Note: the PDK is modified. The flow below ran on ASAP7 with modified .lib files, in which the cells' delays, pin capacitances and power were randomly rescaled. The results are therefore not those of the original ASAP7. The other PDK files (.lef, .gds, wire RC) are unchanged.

### src/rtl/strassen_pkg.sv
// strassen_pkg: shared constants, sign table and state encoding for the Strassen combine stage
package strassen_pkg;
  localparam int M1_IDX = 0;
  localparam int M2_IDX = 1;
  localparam int M3_IDX = 2;
  localparam int M4_IDX = 3;
  localparam int M5_IDX = 4;
  localparam int M6_IDX = 5;
  localparam int M7_IDX = 6;
  localparam int C11_IDX = 0;
  localparam int C12_IDX = 1;
  localparam int C21_IDX = 2;
  localparam int C22_IDX = 3;
  localparam logic [1:0] ADD = 2'b10;
  localparam logic [1:0] SUB = 2'b01;
  localparam logic [1:0] NOP = 2'b00;
  typedef enum logic [2:0] {IDLE, READ, DRAIN, WRITE, DONE} state_t;
  localparam logic [6:0][3:0][1:0] SIGN_TAB = {
    {NOP, NOP, NOP, ADD},
    {ADD, NOP, NOP, NOP},
    {NOP, NOP, ADD, SUB},
    {NOP, ADD, NOP, ADD},
    {ADD, NOP, ADD, NOP},
    {SUB, ADD, NOP, NOP},
    {ADD, NOP, NOP, ADD}
  };
endpackage

### src/rtl/strassen_accum.sv
// strassen_accum: four quadrant accumulators driven by the product sign table
module strassen_accum
  import strassen_pkg::*;
#(
  parameter int WIDTH = 32
) (
  input  logic                  clk,
  input  logic                  reset,
  input  logic                  clear,
  input  logic                  valid,
  input  logic [2:0]            k,
  input  logic [WIDTH-1:0]      data,
  output logic [3:0][WIDTH-1:0] acc
);
  always_ff @(posedge clk) begin
    for (int q = 0; q < 4; q++) begin
      if (reset || clear) acc[q] <= '0;
      else if (valid) acc[q] <= SIGN_TAB[k][q][1] ? acc[q] + data :
                                SIGN_TAB[k][q][0] ? acc[q] - data : acc[q];
    end
  end
endmodule

### src/rtl/strassen_combine.sv
// strassen_combine: reads M1..M7, forms C11..C22 via Strassen post-additions, writes them back
module strassen_combine
  import strassen_pkg::*;
#(
  parameter int WIDTH  = 32,
  parameter int ADDR_W = 4,
  parameter int M_BASE = 0,
  parameter int C_BASE = 8
) (
  input  logic              clk,
  input  logic              reset,
  input  logic              start,
  output logic              busy,
  output logic              done,
  output logic              rd_en,
  output logic [ADDR_W-1:0] rd_addr,
  input  logic [WIDTH-1:0]  rd_data,
  output logic              wr_en,
  output logic [ADDR_W-1:0] wr_addr,
  output logic [WIDTH-1:0]  wr_data
);
  state_t state, state_n;
  logic [2:0] idx, tag_k;
  logic [1:0] widx;
  logic tag_v;
  logic [3:0][WIDTH-1:0] acc;
  always_ff @(posedge clk) begin
    if (reset) begin
      state <= IDLE;
      idx   <= '0;
      widx  <= '0;
      tag_v <= 1'b0;
      tag_k <= '0;
    end else begin
      state <= state_n;
      idx   <= state == READ ? idx + 3'd1 : '0;
      widx  <= state == WRITE ? widx + 2'd1 : '0;
      tag_v <= state == READ;
      tag_k <= idx;
    end
  end
  always_comb begin
    state_n = state;
    state_n = state == IDLE  ? (start ? READ : IDLE) :
              state == READ  ? (idx == 3'd6 ? DRAIN : READ) :
              state == DRAIN ? WRITE :
              state == WRITE ? (widx == 2'd3 ? DONE : WRITE) : IDLE;
  end
  strassen_accum #(.WIDTH(WIDTH)) u_accum (
    .clk   (clk),
    .reset (reset),
    .clear (state == IDLE && start),
    .valid (tag_v),
    .k     (tag_k),
    .data  (rd_data),
    .acc   (acc)
  );
  assign busy    = state != IDLE;
  assign done    = state == DONE;
  assign rd_en   = state == READ;
  assign wr_en   = state == WRITE;
  assign rd_addr = rd_en ? ADDR_W'(M_BASE) + ADDR_W'(idx) : '0;
  assign wr_addr = wr_en ? ADDR_W'(C_BASE) + ADDR_W'(widx) : '0;
  assign wr_data = wr_en ? acc[widx] : '0;
endmodule

### config.mk
export PLATFORM = asap7
export DESIGN_NAME = strassen_combine
export DESIGN_NICKNAME = d
export VERILOG_FILES = /design/src/rtl/strassen_pkg.sv /design/src/rtl/strassen_accum.sv /design/src/rtl/strassen_combine.sv
export SDC_FILE = /design/constraint.sdc
export NUM_CORES = 1
export LEC_CHECK = 0
export BUFFER_PORTS_ARGS = -buffer_cell BUFx2_ASAP7_75t_R
export CAP_MARGIN = 20
export CORE_ASPECT_RATIO = 1.5
export CORE_MARGIN = 1
export CORE_UTILIZATION = 55
export CORNER = TC
export CTS_CLUSTER_DIAMETER = 8
export DETAILED_ROUTE_END_ITERATION = 12
export GPL_TIMING_DRIVEN = 0
export PLACE_DENSITY_LB_ADDON = 0.25
export SLEW_MARGIN = 30
export SYNTH_ARGS = -nofsm -noshare
export SYNTH_HDL_FRONTEND = slang
export SYNTH_HIERARCHICAL = 1
export SYNTH_MINIMUM_KEEP_SIZE = 0
export SYNTH_SLANG_ARGS = --single-unit
export TC_NLDM_LIB_FILES = /design/modified/asap7sc7p5t_AO_RVT_TT_nldm_211120.lib /design/modified/asap7sc7p5t_INVBUF_RVT_TT_nldm_220122.lib /design/modified/asap7sc7p5t_OA_RVT_TT_nldm_211120.lib /design/modified/asap7sc7p5t_SIMPLE_RVT_TT_nldm_211120.lib /design/modified/asap7sc7p5t_SEQ_RVT_TT_nldm_220123.lib
### constraint.sdc
# times in ps, capacitances in fF
create_clock -name clk -period 866 [get_ports clk]
set_input_delay 129.9 -clock clk [delete_from_list [all_inputs] [get_ports clk]]
set_output_delay 129.9 -clock clk [all_outputs]
set_load 2 [all_outputs]
### asap7_excerpts/config.mk
# Excerpt of asap7/config.mk
# A value set with ?= is a default, which the design's own settings replace.
export DONT_USE_CELLS          = *x1p*_ASAP7* *xp*_ASAP7*
export DONT_USE_CELLS          += SDF* ICG*
export IO_PLACER_H             ?= M4
export IO_PLACER_V             ?= M5
export PLACE_DENSITY ?= 0.60
export MIN_ROUTING_LAYER       ?= M2
export MIN_CLK_ROUTING_LAYER   ?= M4
export MAX_ROUTING_LAYER       ?= M7
### asap7_excerpts/tech.lef
# Excerpt of asap7/lef/asap7_tech_1x_201209.lef
LAYER M1
  TYPE ROUTING ;
  DIRECTION VERTICAL ;
  PITCH 0.036 ;
  WIDTH 0.018 ;
END M1
LAYER M2
  TYPE ROUTING ;
  DIRECTION HORIZONTAL ;
  WIDTH 0.018 ;
  PITCH 0.045 0.036 ;
END M2
LAYER M3
  TYPE ROUTING ;
  DIRECTION VERTICAL ;
  PITCH 0.036 ;
  WIDTH 0.018 ;
END M3
LAYER M4
  TYPE ROUTING ;
  DIRECTION HORIZONTAL ;
  PITCH 0.048 ;
  WIDTH 0.024 ;
END M4
LAYER M5
  TYPE ROUTING ;
  DIRECTION VERTICAL ;
  PITCH 0.048 ;
  WIDTH 0.024 ;
END M5
LAYER M6
  TYPE ROUTING ;
  DIRECTION HORIZONTAL ;
  PITCH 0.064 ;
  WIDTH 0.032 ;
END M6
LAYER M7
  TYPE ROUTING ;
  DIRECTION VERTICAL ;
  PITCH 0.064 ;
  WIDTH 0.032 ;
  TYPE ROUTING ;
  DIRECTION VERTICAL ;
END M7
# Excerpt of asap7/lef/asap7sc7p5t_28_R_1x_220121a.lef
SITE asap7sc7p5t
  CLASS CORE ;
  SIZE 0.054 BY 0.270 ;
END asap7sc7p5t
### asap7_excerpts/setRC.tcl
# Excerpt of asap7/setRC.tcl
# kohm/um and fF/um, for estimates until the routed wires are extracted.
set_layer_rc -layer M2 -resistance 4.62311E-02 -capacitance 1.84542E-01
set_layer_rc -layer M3 -resistance 3.63251E-02 -capacitance 1.53955E-01
set_layer_rc -layer M4 -resistance 2.03083E-02 -capacitance 1.89434E-01
set_layer_rc -layer M5 -resistance 1.93005E-02 -capacitance 1.71593E-01
set_layer_rc -layer M6 -resistance 1.18619E-02 -capacitance 1.76146E-01
set_layer_rc -layer M7 -resistance 1.25311E-02 -capacitance 1.47030E-01
set_wire_rc -signal -resistance 3.23151E-02 -capacitance 1.73323E-01
set_wire_rc -clock -resistance 5.13971E-02 -capacitance 1.44549E-01
### asap7_excerpts/modified/cells.lib
/* modified .lib (not the original values) */
/* Excerpt of the modified library that the flow read. It holds, for a selection of cell families,
   the type with the most total area after synthesis of run 1. Some cells of the worst setup path
   after synthesis of run 1 are included. Delay tables are given for some arcs of that path, cut to
   the rows and columns near its slews and loads. Of an arc's conditions, only those that set its
   delay on the path are kept. Further tables are examples, with their first few index points only.
   All files have the units and conditions of the first. Other cells, attributes and tables are
   omitted. */
/* /design/modified/asap7sc7p5t_AO_RVT_TT_nldm_211120.lib (modified) */
library (asap7sc7p5t_AO_RVT_TT_nldm_211120) {
  delay_model : table_lookup;
  capacitive_load_unit (1,ff);
  leakage_power_unit : "1pW";
  time_unit : "1ps";
  voltage_unit : "1V";
  input_threshold_pct_fall : 50;
  input_threshold_pct_rise : 50;
  nom_voltage : 0.7;
  output_threshold_pct_fall : 50;
  output_threshold_pct_rise : 50;
  slew_lower_threshold_pct_fall : 10;
  slew_lower_threshold_pct_rise : 10;
  slew_upper_threshold_pct_fall : 90;
  slew_upper_threshold_pct_rise : 90;
  lu_table_template (delay_template_7x7_x1) {
    variable_1 : input_net_transition;
    variable_2 : total_output_net_capacitance;
  }
  cell (AO21x1_ASAP7_75t_R) {
    area : 0.08748;
    leakage_power () {
      value : 217.186;
    }
    pin (Y) {
      direction : output;
      function : "(A1 * A2) + (B)";
    }
    pin (A1) {
      direction : input;
      capacitance : 0.617188;
    }
    pin (A2) {
      direction : input;
      capacitance : 0.632722;
    }
    pin (B) {
      direction : input;
      capacitance : 0.633518;
    }
  }
  cell (AOI221x1_ASAP7_75t_R) {
    area : 0.20412;
    pin (Y) {
      direction : output;
      function : "(!A1 * !B1 * !C) + (!A1 * !B2 * !C) + (!A2 * !B1 * !C) + (!A2 * !B2 * !C)";
      timing () {
        related_pin : "B2";
        timing_sense : negative_unate;
        timing_type : combinational;
        when : "(A1 * !A2 * B1 * !C)";
        cell_rise (delay_template_7x7_x1) {
          index_1 ("5, 10, 20, 40");
          index_2 ("1.44, 2.88, 5.76");
          values ( \
            "23.0238, 33.8832, 55.5279", \
            "24.8313, 35.7079, 57.3405", \
            "28.2409, 39.0954, 60.7225", \
            "34.2146, 45.7415, 67.5687" \
          );
        }
      }
    }
    pin (A1) {
      direction : input;
      capacitance : 0.979327;
    }
    pin (A2) {
      direction : input;
      capacitance : 0.927363;
    }
    pin (B1) {
      direction : input;
      capacitance : 0.978976;
    }
    pin (B2) {
      direction : input;
      capacitance : 0.933627;
    }
    pin (C) {
      direction : input;
      capacitance : 0.964872;
    }
  }
}
/* /design/modified/asap7sc7p5t_INVBUF_RVT_TT_nldm_220122.lib (modified) */
library (asap7sc7p5t_INVBUF_RVT_TT_nldm_211120) {
  lu_table_template (delay_template_7x7_x1) {
    variable_1 : input_net_transition;
    variable_2 : total_output_net_capacitance;
  }
  cell (BUFx2_ASAP7_75t_R) {
    area : 0.0729;
    leakage_power () {
      value : 222.374;
    }
    pin (Y) {
      direction : output;
      function : "A";
    }
    pin (A) {
      direction : input;
      capacitance : 0.539622;
    }
  }
  cell (BUFx3_ASAP7_75t_R) {
    area : 0.08748;
    pin (Y) {
      direction : output;
      function : "A";
      timing () {
        related_pin : "A";
        timing_sense : positive_unate;
        timing_type : combinational;
        cell_fall (delay_template_7x7_x1) {
          index_1 ("5, 10, 20");
          index_2 ("1.44, 2.88, 5.76, 11.52");
          values ( \
            "15.9739, 18.112, 21.7204, 28.1044", \
            "17.5996, 19.7437, 23.3507, 29.7564", \
            "21.1416, 23.2669, 26.8539, 33.0971" \
          );
        }
      }
    }
    pin (A) {
      direction : input;
      capacitance : 0.635886;
    }
  }
  cell (INVx1_ASAP7_75t_R) {
    area : 0.04374;
    leakage_power () {
      value : 63.4369;
    }
    pin (Y) {
      direction : output;
      function : "!A";
      timing () {
        related_pin : "A";
        timing_sense : negative_unate;
        timing_type : combinational;
        cell_rise (delay_template_7x7_x1) {
          index_1 ("5, 10, 20");
          index_2 ("0.72, 1.44, 2.88");
          values ( \
            "7.39065, 10.5301, 16.6658", \
            "9.30832, 12.429, 18.5248", \
            "12.4047, 16.3374, 22.6461" \
          );
        }
      }
    }
    pin (A) {
      direction : input;
      capacitance : 0.700519;
    }
  }
}
/* /design/modified/asap7sc7p5t_OA_RVT_TT_nldm_211120.lib (modified) */
library (asap7sc7p5t_OA_RVT_TT_nldm_211120) {
  lu_table_template (delay_template_7x7_x1) {
    variable_1 : input_net_transition;
    variable_2 : total_output_net_capacitance;
  }
  cell (OA211x2_ASAP7_75t_R) {
    area : 0.11664;
    leakage_power () {
      value : 313.723;
    }
    pin (Y) {
      direction : output;
      function : "(A1 * B * C) + (A2 * B * C)";
      timing () {
        related_pin : "B";
        timing_sense : positive_unate;
        timing_type : combinational;
        when : "(A1 * A2 * C)";
        cell_fall (delay_template_7x7_x1) {
          index_1 ("5, 10");
          index_2 ("1.44, 2.88, 5.76");
          values ( \
            "30.5283, 34.0162, 39.6087", \
            "32.0468, 35.5639, 41.1234" \
          );
        }
      }
    }
    pin (A1) {
      direction : input;
      capacitance : 0.375831;
    }
    pin (A2) {
      direction : input;
      capacitance : 0.398019;
    }
    pin (B) {
      direction : input;
      capacitance : 0.303235;
    }
    pin (C) {
      direction : input;
      capacitance : 0.31143;
    }
  }
}
/* /design/modified/asap7sc7p5t_SIMPLE_RVT_TT_nldm_211120.lib (modified) */
library (asap7sc7p5t_SIMPLE_RVT_TT_nldm_211120) {
  lu_table_template (delay_template_7x7_x1) {
    variable_1 : input_net_transition;
    variable_2 : total_output_net_capacitance;
  }
  power_lut_template (power_template_7x7_x1) {
    variable_1 : input_transition_time;
    variable_2 : total_output_net_capacitance;
  }
  cell (AND2x2_ASAP7_75t_R) {
    area : 0.08748;
    leakage_power () {
      value : 302.568;
    }
    pin (Y) {
      direction : output;
      function : "(A * B)";
      timing () {
        related_pin : "B";
        timing_sense : positive_unate;
        timing_type : combinational;
        cell_rise (delay_template_7x7_x1) {
          index_1 ("20, 40");
          index_2 ("1.44, 2.88, 5.76");
          values ( \
            "29.149, 33.4794, 41.0892", \
            "35.3146, 39.7508, 47.4482" \
          );
        }
      }
    }
    pin (A) {
      direction : input;
      capacitance : 0.439827;
    }
    pin (B) {
      direction : input;
      capacitance : 0.478953;
    }
  }
  cell (MAJx2_ASAP7_75t_R) {
    area : 0.13122;
    leakage_power () {
      value : 359.853;
    }
    pin (Y) {
      direction : output;
      function : "(A * B) + (A * C) + (B * C)";
      timing () {
        related_pin : "A";
        timing_sense : positive_unate;
        timing_type : combinational;
        cell_rise (delay_template_7x7_x1) {
          index_1 ("5, 10");
          index_2 ("1.44, 2.88, 5.76");
          values ( \
            "19.1897, 22.5949, 28.3766", \
            "20.496, 23.8944, 29.6758" \
          );
        }
      }
    }
    pin (A) {
      direction : input;
      capacitance : 0.484071;
    }
    pin (B) {
      direction : input;
      capacitance : 0.913445;
    }
    pin (C) {
      direction : input;
      capacitance : 0.776798;
    }
  }
  cell (NAND2x1_ASAP7_75t_R) {
    area : 0.08748;
    leakage_power () {
      value : 197.069;
    }
    pin (Y) {
      direction : output;
      function : "(!A) + (!B)";
      timing () {
        related_pin : "A";
        timing_sense : negative_unate;
        timing_type : combinational;
        cell_rise (delay_template_7x7_x1) {
          index_1 ("5, 10");
          index_2 ("0.72, 1.44");
          values ( \
            "11.2073, 14.4086", \
            "13.0599, 16.3663" \
          );
        }
      }
    }
    pin (A) {
      direction : input;
      capacitance : 0.901067;
    }
    pin (B) {
      direction : input;
      capacitance : 0.901201;
    }
  }
  cell (NOR2x1_ASAP7_75t_R) {
    area : 0.08748;
    leakage_power () {
      value : 81.2422;
    }
    pin (Y) {
      direction : output;
      function : "(!A * !B)";
      timing () {
        related_pin : "A";
        timing_sense : negative_unate;
        timing_type : combinational;
        cell_rise (delay_template_7x7_x1) {
          index_1 ("5, 10");
          index_2 ("0.72, 1.44, 2.88");
          values ( \
            "8.35653, 10.8827, 15.8593", \
            "9.71036, 12.2565, 17.2589" \
          );
        }
      }
    }
    pin (A) {
      direction : input;
      capacitance : 1.06144;
    }
    pin (B) {
      direction : input;
      capacitance : 1.07821;
    }
  }
  cell (OR3x1_ASAP7_75t_R) {
    area : 0.08748;
    leakage_power () {
      value : 106.689;
    }
    pin (Y) {
      direction : output;
      function : "(A) + (B) + (C)";
      timing () {
        related_pin : "B";
        timing_sense : positive_unate;
        timing_type : combinational;
        cell_fall (delay_template_7x7_x1) {
          index_1 ("5, 10, 20");
          index_2 ("0.72, 1.44, 2.88, 5.76");
          values ( \
            "33.4648, 37.8556, 45.0753, 57.6351", \
            "34.8561, 39.2306, 46.4747, 59.032", \
            "37.7786, 42.1549, 49.3949, 61.9542" \
          );
        }
      }
      internal_power () {
        related_pin : "C";
        rise_power (power_template_7x7_x1) {
          index_1 ("5, 10, 20");
          index_2 ("0.72, 1.44, 2.88");
          values ( \
            "0.0869386, 0.090576, 0.0937143", \
            "0.0837331, 0.087303, 0.0910107", \
            "0.0803967, 0.0831881, 0.0862386" \
          );
        }
      }
    }
    pin (A) {
      direction : input;
      capacitance : 0.556018;
    }
    pin (B) {
      direction : input;
      capacitance : 0.519878;
    }
    pin (C) {
      direction : input;
      capacitance : 0.520147;
    }
  }
  cell (TIELOx1_ASAP7_75t_R) {
    area : 0.04374;
    leakage_power () {
      value : 1.80459;
    }
    pin (L) {
      direction : output;
      function : "0";
    }
  }
  cell (XNOR2x1_ASAP7_75t_R) {
    area : 0.17496;
    pin (Y) {
      direction : output;
      function : "(A * B) + (!A * !B)";
      timing () {
        related_pin : "B";
        timing_sense : negative_unate;
        timing_type : combinational;
        when : "!A";
        cell_fall (delay_template_7x7_x1) {
          index_1 ("40, 80");
          index_2 ("0.72, 1.44, 2.88, 5.76");
          values ( \
            "20.1916, 24.4032, 31.8477, 44.7636", \
            "25.5028, 31.1034, 40.2654, 55.6885" \
          );
        }
      }
    }
    pin (A) {
      direction : input;
      capacitance : 1.44358;
    }
    pin (B) {
      direction : input;
      capacitance : 1.44053;
    }
  }
  cell (XNOR2x2_ASAP7_75t_R) {
    area : 0.16038;
    leakage_power () {
      value : 314.594;
    }
    pin (Y) {
      direction : output;
      function : "(A * B) + (!A * !B)";
      internal_power () {
        related_pin : "B";
        when : "!A";
        rise_power (power_template_7x7_x1) {
          index_1 ("5, 10, 20");
          index_2 ("1.44, 2.88, 5.76");
          values ( \
            "0.328093, 0.333344, 0.338505", \
            "0.32544, 0.330474, 0.335446", \
            "0.321534, 0.326568, 0.331822" \
          );
        }
      }
    }
    pin (A) {
      direction : input;
      capacitance : 0.924022;
    }
    pin (B) {
      direction : input;
      capacitance : 0.893331;
    }
  }
}
/* /design/modified/asap7sc7p5t_SEQ_RVT_TT_nldm_220123.lib (modified) */
library (asap7sc7p5t_SEQ_RVT_TT_nldm_220123) {
  lu_table_template (delay_template_7x7) {
    variable_1 : input_net_transition;
    variable_2 : total_output_net_capacitance;
  }
  power_lut_template (passive_power_template_7x1) {
    variable_1 : input_transition_time;
  }
  cell (DFFHQNx1_ASAP7_75t_R) {
    area : 0.2916;
    leakage_power () {
      value : 238.926;
    }
    pin (QN) {
      direction : output;
      function : "IQN";
      timing () {
        related_pin : "CLK";
        timing_sense : non_unate;
        timing_type : rising_edge;
        cell_rise (delay_template_7x7) {
          index_1 ("5, 10, 20");
          index_2 ("0.72, 1.44, 2.88");
          values ( \
            "48.2922, 53.3113, 61.4857", \
            "50.0696, 55.0944, 63.2706", \
            "53.4257, 58.4519, 66.6272" \
          );
        }
      }
    }
    pin (CLK) {
      direction : input;
      capacitance : 0.488978;
      internal_power () {
        when : "(!D * !QN)";
        fall_power (passive_power_template_7x1) {
          index_1 ("5, 10, 20");
          values ( \
            "0.436116, 0.433508, 0.429025" \
          );
        }
      }
    }
    pin (D) {
      direction : input;
      capacitance : 0.575587;
    }
    ff (IQN,IQNN) {
      clocked_on : "CLK";
      next_state : "!D";
    }
  }
}
# results with the modified .lib
The excerpt's cells in the synthesized netlist of run 1
Instances and area
  DFFHQNx1: count 140, total area 40.824 um^2
  XNOR2x2: count 250, total area 40.095 um^2
  OR3x1: count 205, total area 17.933 um^2
  OA211x2: count 138, total area 16.096 um^2
  AO21x1: count 181, total area 15.834 um^2
  AND2x2: count 176, total area 15.396 um^2
  BUFx2: count 201, total area 14.653 um^2
  MAJx2: count 83, total area 10.891 um^2
  NAND2x1: count 111, total area 9.710 um^2
  INVx1: count 205, total area 8.967 um^2
  NOR2x1: count 53, total area 4.636 um^2
  XNOR2x1: count 17, total area 2.974 um^2
  BUFx3: count 22, total area 1.925 um^2
  AOI221x1: count 6, total area 1.225 um^2
  TIELOx1: count 1, total area 0.044 um^2
  types not in the excerpt (36): count 966, total area 115.255 um^2
  all cells: count 2755, total area 316.459 um^2

Slew, load and delay along the worst setup path after synthesis of run 1
OpenSTA, ideal clock, no wires.
Start of the path
  path kind: input -> register
  arrival at the input port: 129.9 ps
Arcs
  BUFx3: timing arc A->Y, edges fall->fall, input slew 0.0 ps, fanout 8, load 5.88 fF, arc delay 20.2 ps
  OR4x1: timing arc B->Y, edges fall->fall, input slew 17.0 ps, fanout 1, load 0.64 fF, arc delay 44.4 ps
  BUFx3: timing arc A->Y, edges fall->fall, input slew 16.4 ps, fanout 8, load 5.65 fF, arc delay 25.5 ps
  OR5x1: timing arc D->Y, edges fall->fall, input slew 16.6 ps, fanout 1, load 0.64 fF, arc delay 56.9 ps
  BUFx3: timing arc A->Y, edges fall->fall, input slew 19.0 ps, fanout 6, load 6.05 fF, arc delay 26.8 ps
  OR4x1: timing arc D->Y, edges fall->fall, input slew 17.5 ps, fanout 1, load 0.64 fF, arc delay 47.1 ps
  BUFx3: timing arc A->Y, edges fall->fall, input slew 16.5 ps, fanout 7, load 5.17 fF, arc delay 24.9 ps
  AOI221x1: timing arc B2->Y, edges fall->rise, input slew 15.6 ps, fanout 4, load 3.75 fF, arc delay 44.1 ps
  XNOR2x1: timing arc B->Y, edges rise->fall, input slew 74.4 ps, fanout 3, load 1.48 fF, arc delay 30.4 ps
  OR4x1: timing arc C->Y, edges fall->fall, input slew 34.8 ps, fanout 2, load 0.84 fF, arc delay 51.9 ps
  OR5x1: timing arc C->Y, edges fall->fall, input slew 18.3 ps, fanout 2, load 1.02 fF, arc delay 58.2 ps
  OR2x2: timing arc B->Y, edges fall->fall, input slew 22.6 ps, fanout 1, load 0.30 fF, arc delay 31.0 ps
  OA211x2: timing arc B->Y, edges fall->fall, input slew 9.2 ps, fanout 2, load 1.73 fF, arc delay 32.5 ps
  AND3x1: timing arc B->Y, edges fall->fall, input slew 14.4 ps, fanout 1, load 0.52 fF, arc delay 20.7 ps
  OR3x1: timing arc B->Y, edges fall->fall, input slew 8.9 ps, fanout 1, load 1.44 fF, arc delay 38.9 ps
  XNOR2x1: timing arc B->Y, edges fall->rise, input slew 20.5 ps, fanout 1, load 0.48 fF, arc delay 18.6 ps
  AND2x2: timing arc B->Y, edges rise->rise, input slew 23.1 ps, fanout 1, load 0.58 fF, arc delay 27.5 ps
End of the path
  arrival time: 729.6 ps
  data required time: 845.4 ps
  path slack: 115.7 ps

# results with the modified .lib
==> results of run 1 <==
## metrics by stage
step / setup WS [ps] / util / power [mW] / instance area [um^2] / hold slack (ps)
CTS: 42.6 / 0.586 / 0.597 / 334 / 58.1
global route: 5.69 / 0.586 / 0.612 / 334 / 65.1
global placement: 50.5 / 0.575 / 0.356 / 328 / 63.1
finish: 27.7 / 0.586 / 0.598 / 334 / 59.9
floorplan: 116 / - / 0.324 / 317 / 57.4
detailed placement: 49.7 / 0.575 / 0.358 / 328 / 61.8
## logic make-up after synthesis
group,synth area share
flip-flops,0.129
AO/OA/AOI/OAI,0.283
AND/OR/NAND/NOR,0.293
buffers and inverters,0.0976
other,0.000138
XOR/XNOR,0.160
adder cells (fa/ha/maj),0.0370
## cell type report
type,count,share of cell area
Buffer,258,0.0654
Sequential cell,140,0.122
Timing Repair Buffer,65,0.0142
Multi-Input combinational cell,2150,0.732
Tie cell,2,0.000262
Tap cell,216,0.0188
Clock buffer,26,0.0186
Clock inverter,6,0.00118
Inverter,206,0.0271
## worst max path at each step
stage / to / slack [ps] / cells past startpoint
floorplan: u_accum/acc[62]$_SDFFE_PP0P_ / 116 / 17
global placement: u_accum/acc[62]$_SDFFE_PP0P_ / 50 / 21
detailed placement: u_accum/acc[62]$_SDFFE_PP0P_ / 50 / 21
CTS: u_accum/acc[62]$_SDFFE_PP0P_ / 43 / 21
finish: u_accum/acc[62]$_SDFFE_PP0P_ / 28 / 21
global route: u_accum/acc[62]$_SDFFE_PP0P_ / 6 / 21
## Yosys cell counts (8+ instances only)
cell type and count:
AO31x2 10, OR4x1 71, AND2x2 176, OA31x2 50
NAND2x1 111, BUFx6f 26, OA211x2 138, AO211x2 17
OA22x2 15, OR2x2 182, OR5x1 16, OAI21x1 76
AND5x1 9, XNOR2x2 250, XNOR2x1 17, NOR2x1 53
AO32x1 11, AOI21x1 31, NAND3x1 12, OR3x1 205
BUFx2 201, MAJx2 83, INVx1 205, AO221x1 19
AOI22x1 9, OA21x2 145, NOR3x1 8, BUFx3 22
AO21x1 181, XOR2x2 47, AND3x1 141, DFFHQNx1 140
AND4x1 28
## registers in the layout (all words and copies together), names as in the netlist
signal and cells:
u_accum/acc 128, idx 3, state 3, tag_k 3, widx 2, tag_v 1
## layer usage
| metal | part of all wire | global-route usage | vias to the layer above |
|---|---|---|---|
| M4 | 0.097 | 0.0372 | 345 |
| M5 | 0.069 | 0.0773 | 2 |
| M7 | 0 | 0 | - |
| M2 | 0.30 | 0.314 | 14700 |
| M1 | - | - | 9758 |
| M3 | 0.54 | 0.375 | 1908 |
| M6 | 0 | 0 | 2 |
## worst reg2reg max path, delay by kind of cell, from the launching register on
kind            cells  stage delay [ps]
simple gates        6              240
fa+ha+maj           1               28
buf+inv             7              233
flops               1               51
xor+xnor            2               87
compound gates      5              191
## power groups by stage
stage	clock (mW)	combinational, mW	sequential (mW)
floorplan	0	0.165	0.159
global placement	0	0.195	0.160
detailed placement	0	0.198	0.160
CTS	0.242	0.199	0.156
global route	0.248	0.207	0.157
finish	0.240	0.201	0.157
==> metrics, run 1 <==
status finished clean; gr ovfl total 0; most frequent cells in the layout BUFx2, XNOR2x2, INVx1, OR3x1, OR2x2; count of final hold-check violations 0; final setup violation count 0; Max Cap Viol 0; Pre-Repair DR Iteration Count 4; Netlist cell types 51; Final period util 0.968; worst skew pair latency 85 ps; Post-synth top flop DFFHQNx1; Slew Viols, Final 0; Logic pwr share 0.337; Worst Hold Depth 1; ys async rst share 0; core region area 570 um^2; clock share of power 0.402; Worst R2R Path Depth 21; Die ar. 677 um^2; Ys Warns 33; syn avg cell area 0.115 um^2; part of the power in registers 0.262; setup TNS 0 ps; fin crit period 838 ps; All-Layer GR Usage 0.167; Final GP Congestion 0.658; fmax 1190 MHz; flip-flop and latch area 40.8 um^2; postcts setup bufs 0; top cell type by total area after synthesis DFFHQNx1; Hold EP tag_k[2]$_SDFF_PP0_; critical path's top delay family simple AND/OR/NAND/NOR gates; Resized Gates After CTS 0; share of the synthesized area in the top cell type 0.129; synthesized area 316 um^2; vias in the first global route 24.1k; Worst Path Buf+Inv 7; vias per cell 8.70; reg-to-reg startpoint tag_k[0]$_SDFF_PP0_; Static Leak 551 nW; Max-slew headroom 0.660; peak supply drop 0.00161 V; hold_buf cts 0; register area share after synthesis 0.129; endpoint type of the worst setup path flip-flop; CP Launch Type flip-flop; global-route wire length before repair 13.7 mm; root buf cell BUFx8; Critical Path, Cell by Cell INVx1 -> BUFx2 -> INVx1 -> BUFx2 -> BUFx2 -> BUFx2 -> AO21x1 -> XNOR2x2 -> FAx1 -> INVx1 -> AO32x1 -> OA31x2 -> OR4x1 -> AO211x2 -> AO21x1 -> AND2x2 -> OR4x1 -> AND3x1 -> OR3x1 -> XNOR2x1 -> AND2x2; Final #Nets 2,879; WL/cell 3.13 um; Routed WL 9.61 mm; Setup crit start tag_k[0]$_SDFF_PP0_; pwr dens 1790 nW/um^2; most frequent CP cell BUFx2; clock sink total 140; Post-Layout Cell Count 3,069; CP peak stage delay 56 ps; die span in y 31.4 um; slowest stage cell on the critical path OR4x1; Max H-tree Level 4; worst-margin pin slew 109 ps; Worst-path clk slew 13 ps; number of I/O port buffers 65; antenna-violating nets left 0; crit path max fanout 10; wire length on M4 932 um; Fillers 3,251; Layout area overhead 5.59%; Die Width 21.6 um; clk buf depth 2; DP HPWL 7.78 mm; largest net degree at the start of global routing 17; largest cells by area after synthesis DFFHQNx1, XNOR2x2, OR3x1; register bit total from synthesis 140; share of cells above drive strength 1 0.520; starting utilization of the core area 0.555; initial drt markers 646; Ports 79; WL M2 2.87 mm; RSZ-0062 raised after global routing false; Post-Syn Instances 2,755; HP Start idx[2]$_SDFF_PP0_; via count 26.7k; sw frac 0.368; Multi-input gate area 245 um^2; DR WL M3 5.14 mm; Critical Path AT 909 ps; r2r setup slk 28 ps; P_int 0.378 mW; CTS buffer count 17; row cnt 108; Req. time, crit path 937 ps; antenna cells 0; Sw Pwr 0.220 mW; Worst Skew 11.2 ps; R2R Path End u_accum/acc[62]$_SDFFE_PP0P_; critical path class reg2reg; Remaining DRCs 0; dpl cells 3,037; CTS tree built; leading cell type in the layout, fill and taps excluded BUFx2; worst hold path type reg2reg
No activity file was read; power rests on OpenSTA's default activity.
==> inputs of run 2 (changes only) <==
SYNTH_HIERARCHICAL = default   (was 1)
SYNTH_MINIMUM_KEEP_SIZE = default   (was 0)
# results with the modified .lib
==> metrics, run 2 <==
pwr dens 1900 nW/um^2 (+6.3%); via count 28.7k (+7.5%); crit path max fanout 10 (unchanged); endpoint type of the worst setup path flip-flop; most frequent CP cell BUFx2; Ports 79 (unchanged); vias per cell 9.21 (+5.9%); CP Launch Type input pin; Final GP Congestion 0.704 (+6.9%); antenna-violating nets left 0 (unchanged); gr ovfl total 0 (unchanged); count leader, synth XNOR2x2; Critical Path AT 823 ps (-87 ps); final setup violation count 0 (unchanged); clk buf depth 2 (unchanged); CTS buffer count 17 (unchanged); status finished clean; Worst Hold Depth 2 (+1); row cnt 109 (+0.93%); number of I/O port buffers 66 (+1.5%); leading cell type in the layout, fill and taps excluded BUFx2; All-Layer GR Usage 0.183 (+0.0159); critical path class in2reg; post-route cell area 345 um^2 (+3.1%); most frequent cells in the layout BUFx2, XNOR2x2, NAND2x1; Max H-tree Level 4 (unchanged); Worst R2R Path Depth 16 (-24%); Req. time, crit path 937 ps (about the same); worst skew pair latency 88 ps (+4 ps); Resized Gates After CTS 0 (unchanged); top cell type by total area after synthesis DFFHQNx1; syn avg cell area 0.116 um^2 (+1.1%); hold_buf cts 0 (unchanged); register area share after synthesis 0.128 (-0.000734); CP Depth 14 (-33%); slowest stage cell on the critical path OR5x1; Die Width 21.9 um (+1.2%); peak supply drop 0.00159 V (-1.5%); global-route wire length before repair 15.2 mm (+10%); WL/cell 3.46 um (+11%); r2r setup slk 158 ps (+130 ps); Die ar. 694 um^2 (+2.5%); Layout area overhead 5.99%; initial drt markers 708 (+9.6%); DP HPWL 8.81 mm (+13%); Final period util 0.868 (-0.0997); highest routed layer M7; Worst Skew 12.0 ps (+0.850 ps); CP peak stage delay 95 ps (+39 ps); Pre-Repair DR Iteration Count 4 (unchanged); worst-margin pin slew 122 ps (+13.4 ps); starting utilization of the core area 0.557 (+0.00221); clock sink total 143 (+2.1%); antenna cells 0 (unchanged); Max Cap Viol 0 (unchanged); largest cells by area after synthesis DFFHQNx1, XNOR2x2, NAND2x1; critical path's top delay family simple AND/OR/NAND/NOR gates; count of final hold-check violations 0 (unchanged); synthesized area 325 um^2 (+2.7%); Netlist cell types 51 (unchanged); Fillers 3,299 (+1.5%); RSZ-0062 raised after global routing false; root buf cell BUFx8; vias in the first global route 25.7k (+6.7%); die span in y 31.8 um (+1.3%); Final #Nets 2,924 (+1.6%); share of the synthesized area in the top cell type 0.128 (-0.000734); share of cells above drive strength 1 0.467 (-0.0536); register bit total from synthesis 143 (+2.1%); DR WL M3 5.49 mm (+6.6%); Remaining DRCs 0 (unchanged); setup TNS 0 ps (unchanged); biggest regs u_accum.acc x128, idx x3, state x3; Ys Warns 1 (-97%); placed inst area 336 um^2 (+2.7%); worst hold path type reg2reg; core region area 583 um^2 (+2.3%); Largest Register u_accum.acc; Critical Path, Cell by Cell BUFx2 -> OR5x1 -> BUFx2 -> OR2x2 -> OAI21x1 -> AOI22x1 -> XNOR2x1 -> AND4x1 -> AND5x2 -> AO211x2 -> AOI21x1 -> OR4x1 -> AO32x1 -> AO21x2; Slew Viols, Final 0 (unchanged); Routed WL 10.8 mm (+12%); postcts setup bufs 0 (unchanged); WL M2 2.98 mm (+3.8%); fin crit period 752 ps (-86.3 ps); fmax 1330 MHz (+11%); wire length on M4 1.19 mm (+28%); Max-slew headroom 0.618 (-0.0420); Worst Path Buf+Inv 2 (-5); Worst-path clk slew 15 ps (+2 ps); ys async rst share 0 (unchanged); max reg flops 128 (unchanged); largest net degree at the start of global routing 17 (unchanged); Post-synth top flop DFFHQNx1; commonest cells in the netlist XNOR2x2, NAND2x1, BUFx2, OR3x1, OA21x2; Static Leak 548 nW (-0.57%); Post-Syn Instances 2,799 (+1.6%); CTS tree built
-- run 2: final cells by class --
| cell class | count | area (um^2) | share of cell area |
|---|---|---|---|
| buffer | 242 | 18.0 | 0.0523 |
| tie | 2 | 0.0875 | 0.000254 |
| inverter | 169 | 7.39 | 0.0215 |
| clock inverter | 10 | 1.09 | 0.00317 |
| timing repair buffer | 66 | 4.81 | 0.0140 |
| multi-input combinational | 2244 | 258 | 0.749 |
| sequential | 143 | 41.7 | 0.121 |
| tap | 218 | 6.36 | 0.0184 |
| clock buffer | 22 | 7.17 | 0.0208 |
-- run 2: logic make-up (layout without fill, tap and decap cells) --
logic type | after synthesis | in the layout | synth area share
xor gates and xnor gates | 306 | 306 | 0.152
adders and majority gates | 84 | 84 | 0.0348
other | 1 | 2 | 0.000135
buffers and inverters | 411 | 509 | 0.0781
and+or+nand+nor | 1063 | 1063 | 0.306
DFF | 143 | 143 | 0.128
AOI/OAI and AO/OA | 791 | 791 | 0.301
-- run 2: final timing paths --
path | start | endpoint
worst max-delay path | rd_data[3] | u_accum.acc[95]$_SDFFE_PP0P_
worst min-delay path | u_accum.acc[62]$_SDFFE_PP0P_ | u_accum.acc[62]$_SDFFE_PP0P_
worst max register to register | flip-flop | u_accum.acc[18]$_SDFFE_PP0P_
worst min register to register | u_accum.acc[62]$_SDFFE_PP0P_ | u_accum.acc[62]$_SDFFE_PP0P_
-- run 2: power breakdown --
| part | total, mW | internal (mW) | switching, mW | leakage, nW |
|---|---|---|---|---|
| logic | 0.210 | 0.0818 | 0.127 | 495 |
| registers | 0.160 | 0.154 | 0.00577 | 32.6 |
| clock network | 0.286 | 0.177 | 0.109 | 19.9 |
-- run 2: through the flow --
| stage | hold slack (ps) | util | total power, mW | setup slack, ps | std cells |
|---|---|---|---|---|---|
| after detailed placement | 75.2 | 0.577 | 0.369 | 57.2 | 3084 |
| after CTS | 73.4 | 0.591 | 0.652 | 140 | 3116 |
| after global placement | 73.2 | 0.577 | 0.366 | 64.0 | 3084 |
| after floorplan | 70.6 | - | 0.332 | 154 | 2800 |
| final | 75.5 | 0.591 | 0.656 | 114 | 3116 |
| after global routing | 77.3 | 0.591 | 0.668 | 120 | 3116 |
-- run 2: per-layer routing --
layer  vias to the layer above  track usage
M1                       10100            -
M3                        2400        0.398
M4                         519       0.0350
M5                          29        0.117
M6                          19      0.00108
M7                           -       0.0112
M2                       15600        0.330
-- run 2: worst min-delay path, delay by kind of cell, from the launching register on --
kind / cells / cell delay, ps
AOI/OAI and AO/OA: 1 / 9
and+or+nand+nor: 1 / 19
DFF: 1 / 60
==> inputs of run 3 (changes only) <==
CORE_UTILIZATION = 41   (was 55)
clock period = 650 ps   (was 866 ps; I/O delays follow)
# results with the modified .lib
==> metrics, run 3 (same netlist as run 2, synthesis figures left out) <==
pwr dens 2420 nW/um^2 (+27%); antenna cells 0 (unchanged); r2r setup slk 3 ps (-155 ps); clock sink total 143 (unchanged); Sw Pwr 0.317 mW (+31%); worst-margin pin slew 147 ps (+24.5 ps); Static Leak 556 nW (+1.6%); Ports 79 (unchanged); biggest regs u_accum.acc x128, idx x3, state x3; Worst-path clk slew 12 ps (-2 ps); Slew Viols, Final 0 (unchanged); max reg flops 128 (unchanged); Worst Skew 8.74 ps (-3.29 ps); Die ar. 912 um^2 (+31%); critical path class in2reg; Final #Nets 2,950 (+0.89%); most frequent cells in the layout BUFx2, XNOR2x2, NAND2x1; endpoint type of the worst setup path flip-flop; CTS tree built; initial drt markers 584 (-18%); sw frac 0.376 (+0.00668); Worst Path Buf+Inv 3 (+1); Critical Path, Cell by Cell BUFx2 -> BUFx3 -> OR4x1 -> BUFx3 -> OR3x1 -> OA211x2 -> OR3x1 -> XNOR2x2 -> AND4x1 -> AO221x1 -> AO21x1 -> AND5x1 -> AO221x1 -> XNOR2x2 -> AND2x2; leading cell type in the layout, fill and taps excluded BUFx2; vias per cell 8.86 (-3.9%); gr ovfl total 0 (unchanged); global-route wire length before repair 15.5 mm (+2.0%); placed inst area 338 um^2 (+0.41%); largest net degree at the start of global routing 20 (+3); Remaining DRCs 0 (unchanged); DR WL M3 5.94 mm (+8.3%); part of the power in registers 0.253 (+0.009); vias in the first global route 24.9k (-2.9%); core region area 787 um^2 (+35%); CP Launch Type input pin; RSZ-0062 raised after global routing true; CP peak stage delay 61 ps (-33 ps); peak supply drop 0.00151 V (-4.8%); antenna-violating nets left 0 (unchanged); number of I/O port buffers 66 (unchanged); Routed WL 11.1 mm (+3.0%); Layout area overhead 7.10%; count of final hold-check violations 0 (unchanged); worst hold path type in2reg; CTS buffer count 17 (unchanged); critical path's top delay family simple AND/OR/NAND/NOR gates; fmax 1530 MHz; Critical Path AT 724 ps (-98 ps); Req. time, crit path 722 ps (-214 ps); post-route cell area 348 um^2 (+1.0%); WL M2 3.39 mm (+14%); fin crit period 652 ps; clock share of power 0.411 (-0.026); root buf cell BUFx8; final setup violation count 1 (+1); Max H-tree Level 4 (unchanged); Worst Slack Setup Final -2.39 ps (-116 ps); worst skew pair latency 87 ps (about the same); Logic pwr share 0.337 (+0.017); slowest stage cell on the critical path XNOR2x2; Die Width 25.0 um (+14%); status complete, but fails checks; Post-Layout Cell Count 3,178 (+2.0%); clk buf depth 2 (unchanged); wire length on M4 938 um (-21%); starting utilization of the core area 0.413 (-0.144); Final GP Congestion 0.653 (-7.2%); Finished Core Util 0.442 (-0.148); WL/cell 3.50 um (+1.0%); Max-slew headroom 0.541 (-0.0767); dpl cells 3,120 (+1.2%); failing checks setup timing; Largest Register u_accum.acc; DP HPWL 9.20 mm (+4.4%); Final period util 1.00; Pre-Repair DR Iteration Count 4 (unchanged); share of cells above drive strength 1 0.475 (+0.00885); die span in y 36.5 um (+15%); via count 28.1k (-2.0%); All-Layer GR Usage 0.143 (-0.0395); Power, Total 0.843 mW (+29%); P_int 0.526 mW (+27%); crit path max fanout 10 (unchanged); row cnt 127 (+17%); Max Cap Viol 0 (unchanged)
-- run 3: routing by layer --
metal	global-route usage	up-vias	part of all wire
M1	-	10200	-
M2	0.268	15800	0.31
M3	0.322	1913	0.53
M4	0.0280	308	0.084
M5	0.0711	6	0.074
M6	0	2	0.00099
M7	0.00156	-	0.0013
-- run 3: tightest hold or removal path, cell delays in order --
cell and delay (ps):
BUFx2 19, OR4x1 23, INVx1 8
-- run 3: worst paths after layout --
check                                  to  depth (start not counted)                          from
max          u_accum.acc[60]$_SDFFE_PP0P_                         15                   rd_data[10]
min                   state[2]$_SDFF_PP0_                          3                         reset
max reg2reg  u_accum.acc[18]$_SDFFE_PP0P_                         15                     flip-flop
min reg2reg  u_accum.acc[37]$_SDFFE_PP0P_                          2  u_accum.acc[37]$_SDFFE_PP0P_
-- run 3: final cells by class --
class / instances / area [um^2]
Clock buffer: 21 / 6.37
Multi-Input combinational cell: 2244 / 258
Inverter: 169 / 7.39
Fill cell: 4145 / 439
Clock inverter: 11 / 0.860
Buffer: 241 / 18.8
Timing Repair Buffer: 93 / 7.17
Tie cell: 2 / 0.0875
Tap cell: 254 / 7.41
Sequential cell: 143 / 41.7
-- run 3: repair_timing --
action,4_1_cts,5_1_grt
pin swaps,5,24
hold endpoints to repair,0,0
hold buffers,0,0
setup buffers,6,21
resized for setup,9,21
setup endpoints to repair,18,23
-- run 3: power groups by stage --
stage | sequential [mW] | clock, mW | combinational (mW)
final | 0.213 | 0.346 | 0.284
after global routing | 0.213 | 0.361 | 0.293
after CTS | 0.213 | 0.350 | 0.277
after detailed placement | 0.219 | 0 | 0.275
after global placement | 0.219 | 0 | 0.272
after floorplan | 0.217 | 0 | 0.226
-- run 3: stage by stage --
step	hold WS, ps	setup WS, ps	setup TNS [ps]
detailed placement	75.4	-104	-3477
floorplan	70.6	-18.9	-103
global placement	74.2	-101	-3277
global route	45.5	-1.10	-2.37
finish	51.5	-2.39	-2.39
CTS	37.8	0.441	0
